--- config.mk ---
export PLATFORM = asap7
export DESIGN_NAME = acq_ctrl
export DESIGN_NICKNAME = d
export VERILOG_FILES = /design/src/rtl/acq_pkg.sv /design/src/rtl/acq_ch_scan.sv /design/src/rtl/acq_ctrl.sv
export SDC_FILE = /design/constraint.sdc
export NUM_CORES = 1
export LEC_CHECK = 0
export BUFFER_PORTS_ARGS = -buffer_cell BUFx4_ASAP7_75t_R
export CAP_MARGIN = 30
export CORE_MARGIN = 1
export CORE_UTILIZATION = 36
export CORNER = WC
export DETAILED_ROUTE_END_ITERATION = 10
export HOLD_SLACK_MARGIN = 15.0
export SKIP_CTS_REPAIR_TIMING = 1
export SKIP_LAST_GASP = 1
export SYNTH_ARGS = -nofsm -noshare
export SYNTH_HDL_FRONTEND = slang
export SYNTH_SLANG_ARGS = --single-unit
--- constraint.sdc ---
# times in ps, capacitances in fF
create_clock -name clk -period 884 [get_ports clk]
set_input_delay 176.8 -clock clk [delete_from_list [all_inputs] [get_ports clk]]
set_output_delay 176.8 -clock clk [all_outputs]
set_load 1 [all_outputs]
--- src/rtl/acq_pkg.sv ---
// Acquisition controller shared definitions: FSM state encoding and default sizes.
// Latency: n/a (types and constants only).
// Backpressure: n/a.
package acq_pkg;

  // Default channel count, sized to the 8-bit channel enable register.
  localparam int ACQ_NUM_CH = 8;
  // Default sample counter width, sized to the 32-bit sample count register.
  localparam int ACQ_CNT_W  = 32;

  typedef enum logic [1:0] {
    IDLE   = 2'd0,
    RUN    = 2'd1,
    FINISH = 2'd2
  } acq_state_e;

endpackage : acq_pkg

--- src/rtl/acq_ch_scan.sv ---
// Channel scanner: finds the next enabled channel strictly above cur_ch_i.
// Latency: purely combinational, zero cycles.
// Backpressure: none; the result is valid whenever the inputs are.
//
// Ports:
//   mask_i    channel enable mask, bit i = channel i
//   cur_ch_i  current channel
//   nxt_ch_o  lowest enabled channel above cur_ch_i (0 when there is none)
//   last_o    1 when no enabled channel exists above cur_ch_i
module acq_ch_scan #(
  parameter int NUM_CH = 8,
  parameter int CH_W   = $clog2(NUM_CH)
) (
  input  logic [NUM_CH-1:0] mask_i,
  input  logic [CH_W-1:0]   cur_ch_i,
  output logic [CH_W-1:0]   nxt_ch_o,
  output logic              last_o
);

  always_comb begin
    nxt_ch_o = '0;
    last_o   = 1'b1;
    // Walk downward so the last hit kept is the lowest enabled channel above cur.
    for (int i = NUM_CH - 1; i >= 0; i--) begin
      if (mask_i[i] && (i > int'(cur_ch_i))) begin
        nxt_ch_o = CH_W'(i);
        last_o   = 1'b0;
      end
    end
  end

endmodule : acq_ch_scan

--- src/rtl/acq_ctrl.sv ---
// Acquisition controller: on a trigger rising edge, issues data_number sample
// requests for every enabled channel, channel by channel in ascending order.
// Latency: first request one cycle after the start cycle, then one beat per
// accepted cycle. Backpressure: smp_ch/smp_idx hold while smp_valid && !smp_ready.
//
// Optional feature: define ACQ_TIMESTAMP_EN to add run_ts, the value of a
// free-running 32-bit cycle counter captured on each start cycle.
//
// Ports:
//   clk, rst_n    clock and asynchronous active-low reset
//   data_number   samples per enabled channel (latched on start)
//   channel_ctrl  channel enable mask (latched on start)
//   trigger_cmd   run level: rising edge starts, low during a run aborts
//   smp_valid/smp_ready, smp_ch, smp_idx   sample request handshake
//   busy          run in progress (start through done/abort)
//   done          one-cycle pulse on normal completion
//   aborted       one-cycle pulse on abort
//   run_ts        start timestamp (ACQ_TIMESTAMP_EN only)
module acq_ctrl
  import acq_pkg::*;
#(
  parameter int NUM_CH = ACQ_NUM_CH,
  parameter int CNT_W  = ACQ_CNT_W,
  parameter int CH_W   = $clog2(NUM_CH)
) (
  input  logic              clk,
  input  logic              rst_n,
  input  logic [CNT_W-1:0]  data_number,
  input  logic [NUM_CH-1:0] channel_ctrl,
  input  logic              trigger_cmd,
  output logic              smp_valid,
  input  logic              smp_ready,
  output logic [CH_W-1:0]   smp_ch,
  output logic [CNT_W-1:0]  smp_idx,
  output logic              busy,
  output logic              done,
  output logic              aborted
`ifdef ACQ_TIMESTAMP_EN
  ,
  output logic [31:0]       run_ts
`endif
);

  acq_state_e        state_q, state_d;
  logic              trig_q;
  logic              armed_q, armed_d;
  logic [NUM_CH-1:0] mask_q, mask_d;
  logic [CNT_W-1:0]  cnt_m1_q, cnt_m1_d;
  logic [CH_W-1:0]   ch_q, ch_d;
  logic [CNT_W-1:0]  idx_q, idx_d;
  logic              aborted_q, aborted_d;

  logic              start;
  logic              idx_last;
  logic [CH_W-1:0]   scan_nxt_ch;
  logic              scan_last;
  logic [CH_W-1:0]   first_scan_ch;
  logic              first_scan_last;
  logic [CH_W-1:0]   first_ch;
  logic              mask_empty;

  // Next enabled channel after the one currently being sampled (latched mask).
  acq_ch_scan #(
    .NUM_CH (NUM_CH),
    .CH_W   (CH_W)
  ) u_scan_nxt (
    .mask_i   (mask_q),
    .cur_ch_i (ch_q),
    .nxt_ch_o (scan_nxt_ch),
    .last_o   (scan_last)
  );

  // Lowest enabled channel of the incoming mask: channel 0 itself, or the
  // first one above channel 0.
  acq_ch_scan #(
    .NUM_CH (NUM_CH),
    .CH_W   (CH_W)
  ) u_scan_first (
    .mask_i   (channel_ctrl),
    .cur_ch_i ('0),
    .nxt_ch_o (first_scan_ch),
    .last_o   (first_scan_last)
  );

  assign first_ch   = channel_ctrl[0] ? '0 : first_scan_ch;
  assign mask_empty = !channel_ctrl[0] && first_scan_last;

  // armed_q keeps a trigger that is already high when reset releases from
  // starting a run; trigger must be seen low once before an edge counts.
  assign start    = (state_q == IDLE) && trigger_cmd && !trig_q && armed_q;
  // Full-width compare against count-1, so the maximum count never wraps.
  assign idx_last = (idx_q == cnt_m1_q);
  assign armed_d  = armed_q | !trigger_cmd;

  always_comb begin
    state_d   = state_q;
    mask_d    = mask_q;
    cnt_m1_d  = cnt_m1_q;
    ch_d      = ch_q;
    idx_d     = idx_q;
    aborted_d = 1'b0;

    case (state_q)
      IDLE: begin
        if (start) begin
          mask_d   = channel_ctrl;
          cnt_m1_d = data_number - CNT_W'(1);
          ch_d     = first_ch;
          idx_d    = '0;
          if ((data_number == '0) || mask_empty) begin
            state_d = FINISH;
          end else begin
            state_d = RUN;
          end
        end
      end

      RUN: begin
        // Abort wins over completion; a beat accepted this cycle is still delivered.
        if (!trigger_cmd) begin
          state_d   = IDLE;
          aborted_d = 1'b1;
          ch_d      = '0;
          idx_d     = '0;
        end else if (smp_ready) begin
          if (idx_last && scan_last) begin
            state_d = FINISH;
          end else if (idx_last) begin
            ch_d  = scan_nxt_ch;
            idx_d = '0;
          end else begin
            idx_d = idx_q + CNT_W'(1);
          end
        end
      end

      FINISH: begin
        state_d = IDLE;
        ch_d    = '0;
        idx_d   = '0;
      end

      default: begin
        state_d = IDLE;
        ch_d    = '0;
        idx_d   = '0;
      end
    endcase
  end

  always_ff @(posedge clk or negedge rst_n) begin
    if (!rst_n) begin
      state_q   <= IDLE;
      trig_q    <= 1'b0;
      armed_q   <= 1'b0;
      mask_q    <= '0;
      cnt_m1_q  <= '0;
      ch_q      <= '0;
      idx_q     <= '0;
      aborted_q <= 1'b0;
    end else begin
      state_q   <= state_d;
      trig_q    <= trigger_cmd;
      armed_q   <= armed_d;
      mask_q    <= mask_d;
      cnt_m1_q  <= cnt_m1_d;
      ch_q      <= ch_d;
      idx_q     <= idx_d;
      aborted_q <= aborted_d;
    end
  end

  assign smp_valid = (state_q == RUN);
  assign busy      = (state_q != IDLE);
  assign done      = (state_q == FINISH);
  assign aborted   = aborted_q;
  assign smp_ch    = ch_q;
  assign smp_idx   = idx_q;

`ifdef ACQ_TIMESTAMP_EN
  logic [31:0] ts_cnt_q;
  logic [31:0] run_ts_q;

  always_ff @(posedge clk or negedge rst_n) begin
    if (!rst_n) begin
      ts_cnt_q <= '0;
      run_ts_q <= '0;
    end else begin
      ts_cnt_q <= ts_cnt_q + 32'd1;
      if (start) begin
        run_ts_q <= ts_cnt_q;
      end
    end
  end

  assign run_ts = run_ts_q;
`endif

endmodule : acq_ctrl

--- asap7_excerpts/config.mk ---
# Some lines of asap7/config.mk
# A value set with ?= is a default, which the design's own settings replace.
export DONT_USE_CELLS          = *x1p*_ASAP7* *xp*_ASAP7*
export DONT_USE_CELLS          += SDF* ICG*
export PLACE_DENSITY ?= 0.60
export MIN_ROUTING_LAYER       ?= M2
export MIN_CLK_ROUTING_LAYER   ?= M4
export MAX_ROUTING_LAYER       ?= M7
--- asap7_excerpts/tech.lef ---
# Some lines of asap7/lef/asap7_tech_1x_201209.lef
LAYER M2
  TYPE ROUTING ;
  DIRECTION HORIZONTAL ;
  WIDTH 0.018 ;
  PITCH 0.045 0.036 ;
END M2
LAYER M3
  TYPE ROUTING ;
  DIRECTION VERTICAL ;
  PITCH 0.036 ;
  WIDTH 0.018 ;
END M3
LAYER M4
  TYPE ROUTING ;
  DIRECTION HORIZONTAL ;
  PITCH 0.048 ;
  WIDTH 0.024 ;
END M4
LAYER M5
  TYPE ROUTING ;
  DIRECTION VERTICAL ;
  PITCH 0.048 ;
  WIDTH 0.024 ;
END M5
LAYER M6
  TYPE ROUTING ;
  DIRECTION HORIZONTAL ;
  PITCH 0.064 ;
  WIDTH 0.032 ;
END M6
LAYER M7
  TYPE ROUTING ;
  DIRECTION VERTICAL ;
  PITCH 0.064 ;
  WIDTH 0.032 ;
  TYPE ROUTING ;
  DIRECTION VERTICAL ;
END M7
# Some lines of asap7/lef/asap7sc7p5t_28_R_1x_220121a.lef
SITE asap7sc7p5t
  CLASS CORE ;
  SIZE 0.054 BY 0.270 ;
END asap7sc7p5t
--- asap7_excerpts/setRC.tcl ---
# Some lines of asap7/setRC.tcl
# kohm/um and fF/um, for estimates until the routed wires are extracted.
set_layer_rc -layer M2 -resistance 4.62311E-02 -capacitance 1.84542E-01
set_layer_rc -layer M3 -resistance 3.63251E-02 -capacitance 1.53955E-01
set_layer_rc -layer M4 -resistance 2.03083E-02 -capacitance 1.89434E-01
set_layer_rc -layer M5 -resistance 1.93005E-02 -capacitance 1.71593E-01
set_layer_rc -layer M6 -resistance 1.18619E-02 -capacitance 1.76146E-01
set_layer_rc -layer M7 -resistance 1.25311E-02 -capacitance 1.47030E-01
set_wire_rc -signal -resistance 3.23151E-02 -capacitance 1.73323E-01
set_wire_rc -clock -resistance 5.13971E-02 -capacitance 1.44549E-01
--- asap7_excerpts/cells.lib ---
/* Parts of the Liberty data used for synthesis and timing (excerpt, values as in the source). It
   holds, for a selection of cell families, the type with the most total area after synthesis of run
   1. Some cells of the worst setup path after layout of run 1 are included. Some of that path's
   arcs have their delay table, in full. Of an arc's conditions, only those that set its delay on
   the path are kept. The other tables are samples, cut to their first index points. Units and
   nominal conditions, the same in each file, are given once. Everything else is left out. */
/* asap7/lib/NLDM/asap7sc7p5t_AO_RVT_SS_nldm_211120.lib.gz */
library (asap7sc7p5t_AO_RVT_SS_nldm_211120) {
  delay_model : table_lookup;
  capacitive_load_unit (1,ff);
  leakage_power_unit : "1pW";
  time_unit : "1ps";
  voltage_unit : "1V";
  input_threshold_pct_fall : 50;
  input_threshold_pct_rise : 50;
  nom_temperature : 100;
  nom_voltage : 0.63;
  output_threshold_pct_fall : 50;
  output_threshold_pct_rise : 50;
  slew_lower_threshold_pct_fall : 10;
  slew_lower_threshold_pct_rise : 10;
  slew_upper_threshold_pct_fall : 90;
  slew_upper_threshold_pct_rise : 90;
  operating_conditions (PVT_0P63V_100C) {
    process : 1;
    temperature : 100;
    voltage : 0.63;
  }
  lu_table_template (delay_template_7x7_x1) {
    variable_1 : input_net_transition;
    variable_2 : total_output_net_capacitance;
  }
  cell (AOI22x1_ASAP7_75t_R) {
    area : 0.1458;
    pin (Y) {
      direction : output;
      function : "(!A1 * !B1) + (!A1 * !B2) + (!A2 * !B1) + (!A2 * !B2)";
      timing () {
        related_pin : "B2";
        timing_sense : negative_unate;
        timing_type : combinational;
        when : "(!A1 * A2 * B1)";
        cell_rise (delay_template_7x7_x1) {
          index_1 ("5, 10, 20, 40, 80, 160, 320");
          index_2 ("0.72, 1.44, 2.88, 5.76, 11.52, 23.04, 46.08");
          values ( \
            "17.6919, 22.3702, 31.597, 49.8958, 86.3605, 159.206, 304.801", \
            "19.0044, 23.7529, 33.0249, 51.3714, 87.8732, 160.744, 306.332", \
            "21.4683, 26.244, 35.5771, 53.9662, 90.4923, 163.414, 309.022", \
            "25.736, 31.018, 40.4859, 58.9879, 95.6046, 168.523, 314.171", \
            "31.3758, 37.7522, 49.1499, 69.1071, 105.761, 178.872, 324.092", \
            "38.6992, 47.012, 61.0958, 85.153, 125.862, 199.018, 344.567", \
            "48.3519, 58.9543, 77.3348, 107.864, 156.89, 239.218, 385.791" \
          );
        }
      }
    }
    pin (A1) {
      direction : input;
      capacitance : 0.987656;
    }
    pin (A2) {
      direction : input;
      capacitance : 1.12209;
    }
    pin (B1) {
      direction : input;
      capacitance : 0.901128;
    }
    pin (B2) {
      direction : input;
      capacitance : 1.03835;
    }
  }
}
/* asap7/lib/NLDM/asap7sc7p5t_OA_RVT_SS_nldm_211120.lib.gz */
library (asap7sc7p5t_OA_RVT_SS_nldm_211120) {
  cell (OAI21x1_ASAP7_75t_R) {
    area : 0.11664;
    leakage_power () {
      value : 1909.21;
    }
    pin (Y) {
      direction : output;
      function : "(!A1 * !A2) + (!B)";
    }
    pin (A1) {
      direction : input;
      capacitance : 1.02824;
    }
    pin (A2) {
      direction : input;
      capacitance : 0.874367;
    }
    pin (B) {
      direction : input;
      capacitance : 1.16756;
    }
  }
}
/* asap7/lib/NLDM/asap7sc7p5t_SEQ_RVT_SS_nldm_220123.lib */
library (asap7sc7p5t_SEQ_RVT_SS_nldm_220123) {
  power_lut_template (passive_power_template_7x1) {
    variable_1 : input_transition_time;
  }
  cell (DFFASRHQNx1_ASAP7_75t_R) {
    area : 0.37908;
    leakage_power () {
      value : 4004.39;
    }
    pin (QN) {
      direction : output;
      function : "IQN";
    }
    pin (CLK) {
      direction : input;
      capacitance : 0.433982;
      internal_power () {
        when : "(!D * !RESETN * !SETN * !QN)";
        rise_power (passive_power_template_7x1) {
          index_1 ("5, 10");
          values ( \
            "0.212268, 0.210696" \
          );
        }
      }
    }
    pin (D) {
      direction : input;
      capacitance : 0.527811;
    }
    pin (RESETN) {
      direction : input;
      capacitance : 0.704025;
    }
    pin (SETN) {
      direction : input;
      capacitance : 1.02641;
    }
    ff (IQN,IQNN) {
      clear : "!SETN";
      clocked_on : "CLK";
      next_state : "!D";
      preset : "!RESETN";
    }
  }
}
/* asap7/lib/NLDM/asap7sc7p5t_SIMPLE_RVT_SS_nldm_211120.lib.gz */
library (asap7sc7p5t_SIMPLE_RVT_SS_nldm_211120) {
  lu_table_template (delay_template_7x7_x1) {
    variable_1 : input_net_transition;
    variable_2 : total_output_net_capacitance;
  }
  cell (AND2x2_ASAP7_75t_R) {
    area : 0.08748;
    pin (Y) {
      direction : output;
      function : "(A * B)";
      timing () {
        related_pin : "B";
        timing_sense : positive_unate;
        timing_type : combinational;
        cell_fall (delay_template_7x7_x1) {
          index_1 ("5, 10, 20, 40, 80, 160, 320");
          index_2 ("1.44, 2.88, 5.76, 11.52, 23.04, 46.08, 92.16");
          values ( \
            "28.4799, 33.1928, 41.1152, 55.6228, 83.7529, 139.663, 251.243", \
            "30.1334, 34.8366, 42.7967, 57.3146, 85.4659, 141.352, 252.937", \
            "33.7086, 38.4094, 46.3877, 60.9097, 89.1309, 145.002, 256.54", \
            "40.9098, 45.5245, 53.4123, 67.8477, 96.0312, 151.862, 263.44", \
            "52.0512, 57.0897, 65.2995, 79.9126, 107.983, 163.351, 274.894", \
            "67.3305, 72.7524, 81.4372, 96.4364, 124.595, 180.207, 290.629", \
            "87.5312, 93.6967, 103.125, 118.586, 147.11, 203.057, 314.595" \
          );
        }
      }
    }
    pin (A) {
      direction : input;
      capacitance : 0.447496;
    }
    pin (B) {
      direction : input;
      capacitance : 0.490388;
    }
  }
  cell (AND3x1_ASAP7_75t_R) {
    area : 0.08748;
    leakage_power () {
      value : 1507.8;
    }
    pin (Y) {
      direction : output;
      function : "(A * B * C)";
    }
    pin (A) {
      direction : input;
      capacitance : 0.548668;
    }
    pin (B) {
      direction : input;
      capacitance : 0.511133;
    }
    pin (C) {
      direction : input;
      capacitance : 0.510343;
    }
  }
  cell (NAND2x1_ASAP7_75t_R) {
    area : 0.08748;
    leakage_power () {
      value : 1019.9;
    }
    pin (Y) {
      direction : output;
      function : "(!A) + (!B)";
    }
    pin (A) {
      direction : input;
      capacitance : 0.924899;
    }
    pin (B) {
      direction : input;
      capacitance : 0.924444;
    }
  }
  cell (OR3x2_ASAP7_75t_R) {
    area : 0.10206;
    pin (Y) {
      direction : output;
      function : "(A) + (B) + (C)";
      timing () {
        related_pin : "B";
        timing_sense : positive_unate;
        timing_type : combinational;
        cell_fall (delay_template_7x7_x1) {
          index_1 ("5, 10, 20, 40, 80, 160, 320");
          index_2 ("1.44, 2.88, 5.76, 11.52, 23.04, 46.08, 92.16");
          values ( \
            "53.0482, 59.4776, 69.5902, 86.3075, 115.956, 172.441, 284.269", \
            "54.2085, 60.6443, 70.8059, 87.5164, 117.149, 173.641, 285.449", \
            "56.3525, 62.7735, 72.9268, 89.6655, 119.319, 175.796, 287.619", \
            "60.5827, 67.0084, 77.1663, 93.875, 123.548, 180.038, 291.874", \
            "69.3493, 75.8327, 86.0612, 102.807, 132.52, 188.962, 300.766", \
            "82.1987, 88.9411, 99.6555, 116.986, 147.181, 203.794, 315.565", \
            "101.78, 109.084, 120.343, 138.316, 168.9, 226.076, 338.085" \
          );
        }
      }
    }
    pin (A) {
      direction : input;
      capacitance : 0.54974;
    }
    pin (B) {
      direction : input;
      capacitance : 0.50876;
    }
    pin (C) {
      direction : input;
      capacitance : 0.538296;
    }
  }
  cell (XNOR2x2_ASAP7_75t_R) {
    area : 0.16038;
    leakage_power () {
      value : 3279.96;
    }
    pin (Y) {
      direction : output;
      function : "(A * B) + (!A * !B)";
    }
    pin (A) {
      direction : input;
      capacitance : 0.902191;
    }
    pin (B) {
      direction : input;
      capacitance : 0.858791;
    }
  }
}
# ---- The excerpt's cells in the synthesized netlist of run 1
# cell n total_area_um2
set synth_cells_by_type {}
lappend synth_cells_by_type {DFFASRHQNx1 79 29.947}
lappend synth_cells_by_type {XNOR2x2 46 7.377}
lappend synth_cells_by_type {OAI21x1 33 3.849}
lappend synth_cells_by_type {AND3x1 38 3.324}
lappend synth_cells_by_type {NAND2x1 35 3.062}
lappend synth_cells_by_type {AND2x2 11 0.962}
lappend synth_cells_by_type {AOI22x1 3 0.437}
lappend synth_cells_by_type {OR3x2 1 0.102}
lappend synth_cells_by_type {{types not in the excerpt (24)} 263 22.993}
lappend synth_cells_by_type {{all cells} 509 72.054}

# ---- Cell delays on the worst setup path of the routed design of run 1
# Extracted parasitics: loads include the wires, and delays are computed at the effective capacitance, not at the whole load.
dict set report layout_path_start {
  path_kind {input to register}
  input_arrival_ps 176.8
}
# cell arc edges input_wire_delay_ps input_transition_ps fanout load_fF cell_delay_ps
set layout_path_arcs {}
lappend layout_path_arcs {BUFx4 A->Y fall->fall 0.0 0.1 3 2.02 36.5}
lappend layout_path_arcs {OR5x2 D->Y fall->fall 0.1 18.1 5 4.46 102.9}
lappend layout_path_arcs {OR5x2 D->Y fall->fall 0.9 51.7 2 1.75 95.3}
lappend layout_path_arcs {OR3x2 B->Y fall->fall 0.3 33.9 5 3.81 68.7}
lappend layout_path_arcs {OR4x2 D->Y fall->fall 0.6 36.5 4 2.85 83.2}
lappend layout_path_arcs {OR4x2 D->Y fall->fall 0.1 35.6 6 4.30 88.7}
lappend layout_path_arcs {OR4x1 D->Y fall->fall 0.3 44.7 2 2.22 75.2}
lappend layout_path_arcs {AND2x2 B->Y fall->fall 0.2 38.8 1 1.07 39.3}
lappend layout_path_arcs {AOI22x1 B2->Y fall->rise 0.1 15.2 1 0.68 20.0}
dict set report layout_path_end {
  arrival_time_ps 789.4
  required_ps 942.4
  setup_slack_ps 153.0
}

==> summary.txt, run 1 <==
Global routing
  • Vias in the first global route: 4847
  • Grt M3 use: 14.5%
  • GRT overflow: 0
  • M4 Use GR: 1.79%
  • Global-route wire length before repair: 2520 um
  • Largest net degree at the start of global routing: 54
  • Total track usage: 7.54%
  • M2 Usage GRT: ~18%
  • Global routing's busiest layer: M2

STA
  • Min Clock Period, post-route: 731 ps
  • Final TNS setup: 0 ps
  • Max Fclk: about 1.4 GHz
  • Period Utilization, post-route: 82.7%
  • Worst Tran Pin Value: 282 ps
  • Pins Over Slew Limit: 0
  • RSZ-0062 raised after global routing: false
  • Final hold vios: 0
  • Final setup violation count: 0
  • Slew margin rel.: 11.9%
  • Clock Skews: 7.05 ps

Synthesis
  • Register bit total from synthesis: 79
  • Yosys Warn Count: 1
  • Sequential cell area fraction in the yosys report: roughly two fifths
  • Post-Syn Area: a little over 70 um^2
  • Distinct cells, synth: 32
  • Synthesized area per cell: around 0.14 um^2
  • Synth Instances: 509
  • Top FF cell, synth: DFFASRHQNx1
  • Post-synth ARST share: 100%

Detailed routing
  • Wirelength per Cell: 2.07 um
  • Via count: 5265
  • Total wire length: 1580 um
  • DR pass1 iterations: 4
  • Vias/cell: 6.87
  • DRC: 0
  • DRT iter0 DRCs: ~150
  • DRT antenna net count: 0

Pwr
  • Logic pwr share: approximately two fifths
  • Sw Pwr: 0.110 mW
  • Internal power: 0.204 mW
  • Leakage: 940 nW
  • Clk pwr share: 18.7%
  • Switching power share of the total: 35.1%
  • Sequential share of power: about two fifths
  • Power Dens Cells: roughly 3600 mW/mm^2
  • Maximum vdd drop: 1.18 mV

Worst setup path
  • Critical path fanouts, max: 6
  • Worst path slowest cell: OR5x2
  • Critical path class: primary input to flop
  • CP Buf/Inv Count: 1
  • Required time worst endpoint: 942 ps
  • Crit path DAT: 789 ps
  • Startpoint class of the critical path: primary input
  • Crit-path max cell delay: 103 ps
  • Worst-path cell chain: BUFx4 > OR5x2 > OR5x2 > OR3x2 > OR4x2 > OR4x2 > OR4x1 > AND2x2 > AOI22x1
  • Worst setup EP type: flop
  • Top Family by Delay on Critical Path: simple AND/OR/NAND/NOR gates

Job
  • Max Cap Viol: 0

Floorplanning
  • Initial Util: roughly 36%
  • DIE AREA: 261 um^2
  • Die H: 16.1 um
  • Rows: 52
  • Num ports: 83
  • CORE AREA: 198 um^2
  • Chip width: 16.1 um

Clock tree
  • Num CTS Buffers: 9
  • CTS clk-pin slew, worst paths: 36 ps
  • Skew-Pair Late Insertion Delay: 95 ps
  • H-Tree Depth: 3
  • CTS root buffer: BUFx4
  • CTS Sinks: 79
  • CTS Buffer Depth: 2
  • CTS tree: built

Final layout
  • Synth-to-layout area growth: 20.9%
  • Layout cell share with drive strength beyond 1: 33.2%
  • Final core occ: between 40% and 50%
  • NumNets Final: 701
  • Non-Filler Instances: between 700 and 800
  • Design area: 87.1 um^2
  • Ant diodes: 0

Placed design
  • IO buf count: 82
  • DP Area: 85.2 um^2
  • Cells after DPL: 750
  • Post-DP HPWL: 1230 um
  • Routability cong.: between 0.5 and 0.6

Hold path
  • Hold Path Class: flop to flop

Run status
  • Status: finished clean
==> per-layer routing <==
layer / vias to the layer above / wire length [um]
M1: 1948 / -
M2: 2961 / 638
M3: 292 / 767
M4: 64 / 113
M5: 0 / 65
M6: 0 / 0
M7: - / 0
==> cell families (layout without fill, tap and decap cells) <==
kind of cell	count (synthesis)	count (layout)	synth area share, %
simple gates	173	173	22.5
xor+xnor	46	46	10.2
other cells	1	79	0.0607
compound gates	126	126	19.3
buf+inv	84	159	6.29
flops	79	79	41.6
==> placed cells by master, fill, tap and decap left out <==
| master | n |
|---|---|
| OA211x2 | 13 |
| AND2x4 | 1 |
| OR3x2 | 1 |
| NAND2x1 | 35 |
| NAND3x1 | 2 |
| OR2x4 | 4 |
| AND5x1 | 4 |
| BUFx5 | 1 |
| INVx1 | 55 |
| NOR3x1 | 2 |
| NOR2x1 | 14 |
| TIEHIx1 | 79 |
| AND2x2 | 11 |
| OR4x2 | 4 |
| AND4x1 | 7 |
| OR5x2 | 3 |
| OR4x1 | 7 |
| BUFx8 | 1 |
| OR5x1 | 1 |
| AOI21x1 | 24 |
| XNOR2x2 | 46 |
| OR2x2 | 10 |
| OA21x2 | 22 |
| BUFx4 | 91 |
| OA31x2 | 1 |
| INVx3 | 1 |
| AO21x1 | 23 |
| DFFASRHQNx1 | 79 |
| OR3x1 | 29 |
| AOI22x1 | 3 |
| AO22x1 | 3 |
| BUFx2 | 7 |
| AO32x1 | 4 |
| BUFx10 | 3 |
| OAI21x1 | 33 |
| AND3x1 | 38 |
==> power by group through the flow <==
| stage | sequential, mW | clock (mW) | combinational [mW] |
|---|---|---|---|
| after floorplan | 0.122 | 0 | 0.108 |
| after global placement | 0.126 | 0 | 0.131 |
| after detailed placement | 0.126 | 0 | 0.132 |
| after CTS | 0.124 | 0.0597 | 0.132 |
| after global routing | 0.125 | 0.0624 | 0.139 |
| final | 0.124 | 0.0589 | 0.132 |
==> worst paths after layout <==
check	start	endpoint	slack, ps	depth (start not counted)
worst max-delay path	data_number[3]	cnt_m1_q[31]$_DFFE_PN0P_	153	9
worst min-delay path	cnt_m1_q[29]$_DFFE_PN0P_	cnt_m1_q[29]$_DFFE_PN0P_	86	1
worst max register to register	smp_ch[2]$_DFFE_PN0P_	smp_idx[23]$_DFFE_PN0P_	154	9
worst min register to register	cnt_m1_q[29]$_DFFE_PN0P_	cnt_m1_q[29]$_DFFE_PN0P_	86	1
max in group asynchronous	rst_n	smp_idx[25]$_DFFE_PN0P_	578	2
min in group asynchronous	rst_n	smp_idx[2]$_DFFE_PN0P_	117	1
==> registers in the layout (all words and copies together) (netlist names) <==
signal	cells
cnt_m1_q	32
smp_idx	32
mask_q	7
smp_ch	3
state_q	2
aborted	1
armed_q	1
trig_q	1
==> layout make-up <==
type | instances | area, um^2
flip-flops and latches | 79 | 29.9
fillers | 1006 | 111
clock inverters | 1 | 0.0729
repair buffers | 88 | 8.85
well taps | 104 | 3.03
multi-input cells | 345 | 37.5
inverters | 55 | 2.41
tie cells | 79 | 3.46
clock buffers | 15 | 1.85
==> cells in the mapped netlist, types with 14 or more instances <==
master       number  share of area (%)
OAI21x1          33                5.3
NAND2x1          35                4.2
XNOR2x2          46                 10
DFFASRHQNx1      79                 42
BUFx2            28                2.8
AOI21x1          24                3.9
OA21x2           22                3.1
NOR2x1           14                1.7
OR3x1            29                3.5
AND3x1           38                4.6
AO21x1           23                2.8
INVx1            55                3.3
==> per-stage QoR <==
stage	hold WS [ps]	setup WS [ps]	total power [mW]
floorplan	82.2	88.1	0.230
global placement	86.4	60.9	0.256
detailed placement	87.1	54.8	0.258
CTS	86.6	158	0.316
global route	88.8	132	0.327
finish	85.7	153	0.315
(Power assumes the default switching activity.)
==> inputs of run 2 (changes only) <==
ABC_AREA = 1   (was not set)
clock period = 710 ps   (was 884 ps; I/O delays follow)
==> summary.txt, run 2 <==
Final layout
  • Commonest non-fill, non-tap cell in the layout: NAND2x1
  • Filler Cells Inserted: 1358 (+35%)
  • NumNets Final: 898 (+28%)
  • Layout cell share with drive strength beyond 1: 28.8% (-4.5 points)
  • Most frequent cells in the layout: NAND2x1 (97), NOR2x1 (93), BUFx4 (91)
  • Ant diodes: 0 (unchanged)
  • Synth-to-layout area growth: 16.1%

Job
  • Max Cap Viol: 0 (unchanged)

Worst setup path
  • Worst path slowest cell: DFFASRHQNx1
  • Crit path DAT: 623 ps (-167 ps)
  • Reg2reg start: smp_idx[20]$_DFFE_PN0P_
  • Required time worst endpoint: 770 ps (-172 ps)
  • Critical path class: flop to flop
  • R2R setup slack: 147 ps (-6 ps)
  • Worst-path cell chain: XOR2x1 > NOR2x1 > AND2x2 > NAND2x1 > NOR2x1 > NAND3x1 > OAI21x1 > BUFx5 > NAND2x1 > OAI21x1
  • Worst setup EP type: flop
  • Startpoint class of the critical path: flop
  • Critical path fanouts, max: 18 (+12)
  • Reg-to-Reg End: smp_idx[22]$_DFFE_PN0P_
  • Worst R2R Path Depth: 10 (+1)
  • Crit-path max cell delay: 136 ps (+33 ps)

Floorplanning
  • Initial Util: 36.4% (about the same)
  • CORE AREA: 255 um^2 (+29%)
  • Num ports: 83 (unchanged)
  • Die H: 18.1 um (+12%)
  • DIE AREA: 326 um^2 (+25%)
  • Chip width: 18.1 um (+12%)
  • Rows: 59 (+13%)

STA
  • Min Clock Period, post-route: 563 ps
  • Final hold vios: 0 (unchanged)
  • Period Utilization, post-route: 79.3%
  • Final TNS setup: 0 ps (unchanged)
  • Final setup violation count: 0 (unchanged)
  • Final critical-path setup slack: 147 ps (-5.67 ps)
  • RSZ-0062 raised after global routing: false
  • Max Fclk: 1.78 GHz
  • Slew margin rel.: 24.6% (+13 points)
  • Worst Tran Pin Value: 241 ps (-40.6 ps)
  • Pins Over Slew Limit: 0 (unchanged)
  • Clock Skews: 7.90 ps (+0.852 ps)

Synthesis
  • Synth top area share: 32.3% (-9.3 points)
  • Most common cell in the netlist: NAND2x1
  • Register bit total from synthesis: 79 (unchanged)
  • Post-synth ARST share: 100% (unchanged)
  • Commonest cells in the netlist: NAND2x1 (97), NOR2x1 (93), DFFASRHQNx1 (79)
  • Sequential cell area fraction in the yosys report: 32.3% (-9.3 points)
  • Ranking of synthesized cells by area: DFFASRHQNx1 (32%), XOR2x2 (11%), NAND2x1 (9.1%)
  • Top FF cell, synth: DFFASRHQNx1
  • Distinct cells, synth: 36 (+13%)
  • Largest family of logic cells by synthesized area: simple AND/OR/NAND/NOR gates
  • Synthesized area per cell: 0.131 um^2 (-7.2%)
  • Synth Instances: 706 (+39%)
  • Post-Syn Area: 92.8 um^2 (+29%)
  • Yosys Warn Count: 1 (unchanged)
  • XOR/XNOR Fraction of Synth Area: 15.4% (+5.2 points)
  • Compound-Gate Fraction of Synth Area: 15.3% (-4.0 points)
  • Yosys top cell by area: DFFASRHQNx1
  • Simple-gate share of the synthesized area: 29.8% (+7.3 points)
  • Post-synthesis adder-cell area fraction: 0% (unchanged)

Clock tree
  • Skew-Pair Late Insertion Delay: 95 ps (about the same)
  • CTS Sinks: 79 (unchanged)
  • CTS clk-pin slew, worst paths: 39 ps (+2 ps)
  • CTS tree: built
  • CTS root buffer: BUFx4
  • Num CTS Buffers: 9 (unchanged)
  • H-Tree Depth: 3 (unchanged)
  • CTS Buffer Depth: 2 (unchanged)

Global routing
  • Largest net degree at the start of global routing: 59 (+9.3%)
  • Total track usage: 6.53% (-1.0 points)
  • GRT overflow: 0 (unchanged)
  • Global-route wire length before repair: 2710 um (+7.9%)
  • Vias in the first global route: 5636 (+16%)

Hold path
  • WHS Path Cells: 1 (unchanged)
  • Hold wc startpoint: trigger_cmd
  • Hold Path Class: primary input to flop
  • Hold endpoint: trig_q$_DFF_PN0_

Run status
  • Status: finished clean

Detailed routing
  • Wirelength per Cell: 1.75 um (-15%)
  • Via count: 5856 (+11%)
  • DRT iter0 DRCs: 102 (-31%)
  • DR pass1 iterations: 4 (unchanged)
  • DRC: 0 (unchanged)
  • DRT antenna net count: 0 (unchanged)
  • Vias/cell: 5.99 (-13%)
  • Total wire length: 1710 um (+8.0%)

Placed design
  • Routability cong.: 0.531 (-7.6%)
  • IO buf count: 82 (unchanged)
  • Dpl ws: 137 ps (+82.2 ps)
  • Post-DP HPWL: 1350 um (+9.9%)

Pwr
  • Power Dens Cells: 4120 mW/mm^2 (+14%)
  • Maximum vdd drop: 1.96 mV (+66%)
  • Pwr Total: 0.444 mW (+41%)
  • Leakage: 1180 nW (+26%)
==> run 2: report_power, final <==
group / leakage [nW] / internal (mW) / switching (mW)
registers: 168 / 0.121 / 0.0316
logic: 984 / 0.110 / 0.112
clock network: 29.2 / 0.0302 / 0.0369
==> run 2: final cells by class <==
type	instances	area (um^2)	share of cell area, %
Inverter	86	3.94	3.66
Tap cell	118	3.44	3.19
Tie cell	79	3.46	3.21
Timing Repair Buffer	88	9.05	8.41
Clock buffer	12	1.40	1.30
Sequential cell	79	29.9	27.8
Multi-Input combinational cell	511	56.1	52.1
Clock inverter	4	0.321	0.298
==> run 2: cell families after synthesis <==
group,after synthesis
AO/OA/AOI/OAI,132
AND/OR/NAND/NOR,291
other,1
flip-flops,79
XOR/XNOR,88
buffers and inverters,115
==> run 2: layer usage <==
layer / global-route usage (%) / vias to the layer above / part of all wire [%] / routed length [um]
M5: 2.13 / 0 / 3.2 / 54
M6: 0 / 0 / 0 / 0
M7: 0 / - / 0 / 0
M4: 1.76 / 57 / 6.8 / 116
M1: - / 2401 / - / -
M3: 13.2 / 205 / 49 / 833
M2: 14.9 / 3193 / 41 / 707
==> run 2: worst max-delay path: cells and delay by family (launching register included) <==
kind | cells | cell delay, ps
buffers and inverters | 1 | 86
flip-flops | 1 | 136
AO/OA/AOI/OAI | 2 | 81
XOR/XNOR | 1 | 58
AND/OR/NAND/NOR | 6 | 161
==> run 2: stage by stage <==
stage	cells	utilization, %	hold slack [ps]	cell area [um^2]
2_1_floorplan	784	-	73.3	96.2
3_3_place_gp	961	41.6	79.7	106
3_5_place_dp	961	41.6	78.0	106
4_1_cts	977	42.3	54.0	108
5_1_grt	977	42.3	49.8	108
6_report	977	42.3	59.4	108
==> run 2: how the worst max path moves through the flow <==
stage                                 start                        to  slack (ps)
finish              smp_idx[20]$_DFFE_PN0P_   smp_idx[22]$_DFFE_PN0P_         147
global route         smp_idx[1]$_DFFE_PN0P_   smp_idx[30]$_DFFE_PN0P_         118
detailed placement              trigger_cmd   smp_idx[15]$_DFFE_PN0P_         137
global placement             data_number[0]  cnt_m1_q[25]$_DFFE_PN0P_         142
floorplan           smp_idx[24]$_DFFE_PN0P_   smp_idx[24]$_DFFE_PN0P_         226
CTS                  smp_idx[1]$_DFFE_PN0P_   smp_idx[30]$_DFFE_PN0P_         140
==> inputs of run 3 (changes only) <==
clock period = 540 ps   (was 710 ps; I/O delays follow)
==> summary.txt, run 3 (synthesis gave the netlist of run 2 again) <==
Detailed routing
  • Total wire length: 1750 um (+2.5%)
  • DRC: 0 (unchanged)
  • M2 wire length: 749 um (+5.9%)
  • Wirelength per Cell: 1.76 um (+0.66%)
  • M4 wire length: 104 um (-10%)
  • DR pass1 iterations: 3 (-1)
  • Vias/cell: 6.04 (+0.72%)
  • DRT antenna net count: 0 (unchanged)
  • DRT iter0 DRCs: 77 (-25%)
  • M3 WL: 844 um (+1.3%)
  • Via count: 6007 (+2.6%)

Global routing
  • Global-route wire length before repair: 2880 um (+6.0%)
  • GRT overflow: 0 (unchanged)
  • Total track usage: 6.88% (+0.35 points)
  • Largest net degree at the start of global routing: 56 (-5.1%)
  • Vias in the first global route: 5764 (+2.3%)

Final layout
  • Register area: 29.9 um^2 (unchanged)
  • Filler Cells Inserted: 1396 (+2.8%)
  • Commonest non-fill, non-tap cell in the layout: NAND2x1
  • NumNets Final: 916 (+2.0%)
  • Layout cell share with drive strength beyond 1: 30.2% (+1.5 points)
  • Area occupied by multi-input gates: 56.1 um^2 (unchanged)
  • Ant diodes: 0 (unchanged)
  • Most frequent cells in the layout: NAND2x1 (97), NOR2x1 (93), BUFx4 (91)
  • Synth-to-layout area growth: 17.9%

Floorplanning
  • Num ports: 83 (unchanged)
  • Die H: 18.1 um (unchanged)
  • DIE AREA: 326 um^2 (unchanged)
  • Chip width: 18.1 um (unchanged)
  • Rows: 59 (unchanged)
  • CORE AREA: 255 um^2 (unchanged)
  • Initial Util: 36.4% (unchanged)

Worst setup path
  • Reg-to-Reg End: smp_idx[8]$_DFFE_PN0P_
  • Worst path slowest cell: DFFASRHQNx1
  • Stages on the worst setup path: 11 (+1)
  • CP Buf/Inv Count: 1 (unchanged)
  • Top Family by Delay on Critical Path: simple AND/OR/NAND/NOR gates
  • Worst setup EP type: flop
  • Required time worst endpoint: 601 ps (-169 ps)
  • Crit path DAT: 571 ps (-52 ps)
  • CP Launch Point: smp_ch[1]$_DFFE_PN0P_
  • Reg2reg start: smp_ch[1]$_DFFE_PN0P_
  • Startpoint class of the critical path: flop
  • CP most frequent cell: NAND2x1
  • Crit-path max cell delay: 113 ps (-23 ps)
  • Critical path class: flop to flop
  • Worst R2R Path Depth: 11 (+1)
  • Critical path fanouts, max: 7 (-11)
  • Worst-path cell chain: NOR2x1 > NAND2x1 > NAND2x1 > NAND2x1 > NOR2x1 > NAND2x1 > NOR3x1 > AOI21x1 > BUFx2 > NAND2x1 > OAI21x1
  • R2R setup slack: 30 ps (-118 ps)

Placed design
  • IO buf count: 82 (unchanged)
  • Routability cong.: 0.548 (+3.2%)
  • Post-DP HPWL: 1400 um (+3.5%)

Pwr
  • Pwr Total: 0.598 mW (+35%)
  • Leakage: 1220 nW (+3.1%)
  • Power Dens Cells: 5470 mW/mm^2 (+33%)
  • Maximum vdd drop: 2.43 mV (+24%)

Hold path
  • WHS Path Cells: 1 (unchanged)
  • Hold Path Class: primary input to flop
  • Hold wc startpoint: trigger_cmd
  • Hold endpoint: trig_q$_DFF_PN0_

STA
  • Min Clock Period, post-route: 510 ps (-52.4 ps)
  • Slew margin rel.: 33.0% (+8.4 points)
  • RSZ-0062 raised after global routing: false
  • Final setup violation count: 0 (unchanged)
  • Final hold vios: 0 (unchanged)
  • WHS: 26.0 ps (-33.4 ps)
  • Final TNS setup: 0 ps (unchanged)
  • Pins Over Slew Limit: 0 (unchanged)
  • Worst Tran Pin Value: 214 ps (-26.7 ps)
  • Clock Skews: 7.87 ps (-0.0295 ps)
  • Max Fclk: 1.96 GHz (+10%)
  • Period Utilization, post-route: 94.5% (+15 points)

Clock tree
  • Num CTS Buffers: 9 (unchanged)
  • H-Tree Depth: 3 (unchanged)
  • Skew-Pair Late Insertion Delay: 95 ps (about the same)
  • CTS Buffer Depth: 2 (unchanged)
  • CTS Sinks: 79 (unchanged)
  • CTS tree: built
  • CTS root buffer: BUFx4
  • CTS clk-pin slew, worst paths: 38 ps (about the same)

Job
  • Max Cap Viol: 0 (unchanged)

Run status
  • Status: finished clean
run 3: per-layer routing:
layer	vias to the layer above	part of all wire, %	GRT usage (%)
M2	3293	43	16.2
M4	56	5.9	1.79
M3	218	48	13.6
M6	0	0	0
M1	2440	-	-
M5	0	3.1	2.10
M7	-	0	0
run 3: layout make-up:
| cell class | instances | share of cell area (%) |
|---|---|---|
| Clock buffer | 13 | 1.53 |
| Clock inverter | 3 | 0.240 |
| Inverter | 86 | 3.60 |
| Multi-Input combinational cell | 511 | 51.3 |
| Sequential cell | 79 | 27.4 |
| Tap cell | 118 | 3.15 |
| Tie cell | 79 | 3.16 |
| Timing Repair Buffer | 106 | 9.62 |
run 3: worst max-delay path by stage:
stage	slack, ps	to
after floorplan	56	smp_idx[24]$_DFFE_PN0P_
after global placement	25	cnt_m1_q[25]$_DFFE_PN0P_
after detailed placement	25	cnt_m1_q[25]$_DFFE_PN0P_
after CTS	26	smp_idx[8]$_DFFE_PN0P_
after global routing	5	smp_idx[8]$_DFFE_PN0P_
final	30	smp_idx[8]$_DFFE_PN0P_
run 3: per-stage QoR:
step | setup slack (ps) | cell area (um^2) | instances | utilization (%)
6_report | 29.7 | 109 | 995 | 43.0
5_1_grt | 5.32 | 109 | 995 | 43.0
4_1_cts | 25.6 | 109 | 995 | 43.0
3_5_place_dp | 25.3 | 107 | 979 | 42.2
3_3_place_gp | 24.7 | 107 | 979 | 42.2
2_1_floorplan | 55.9 | 96.2 | 784 | -
run 3: report_power, final:
group	internal (mW)	switching [mW]	leakage, nW
clock	0.0476	0.0492	34.2
sequential	0.160	0.0420	168
combinational	0.148	0.151	1020
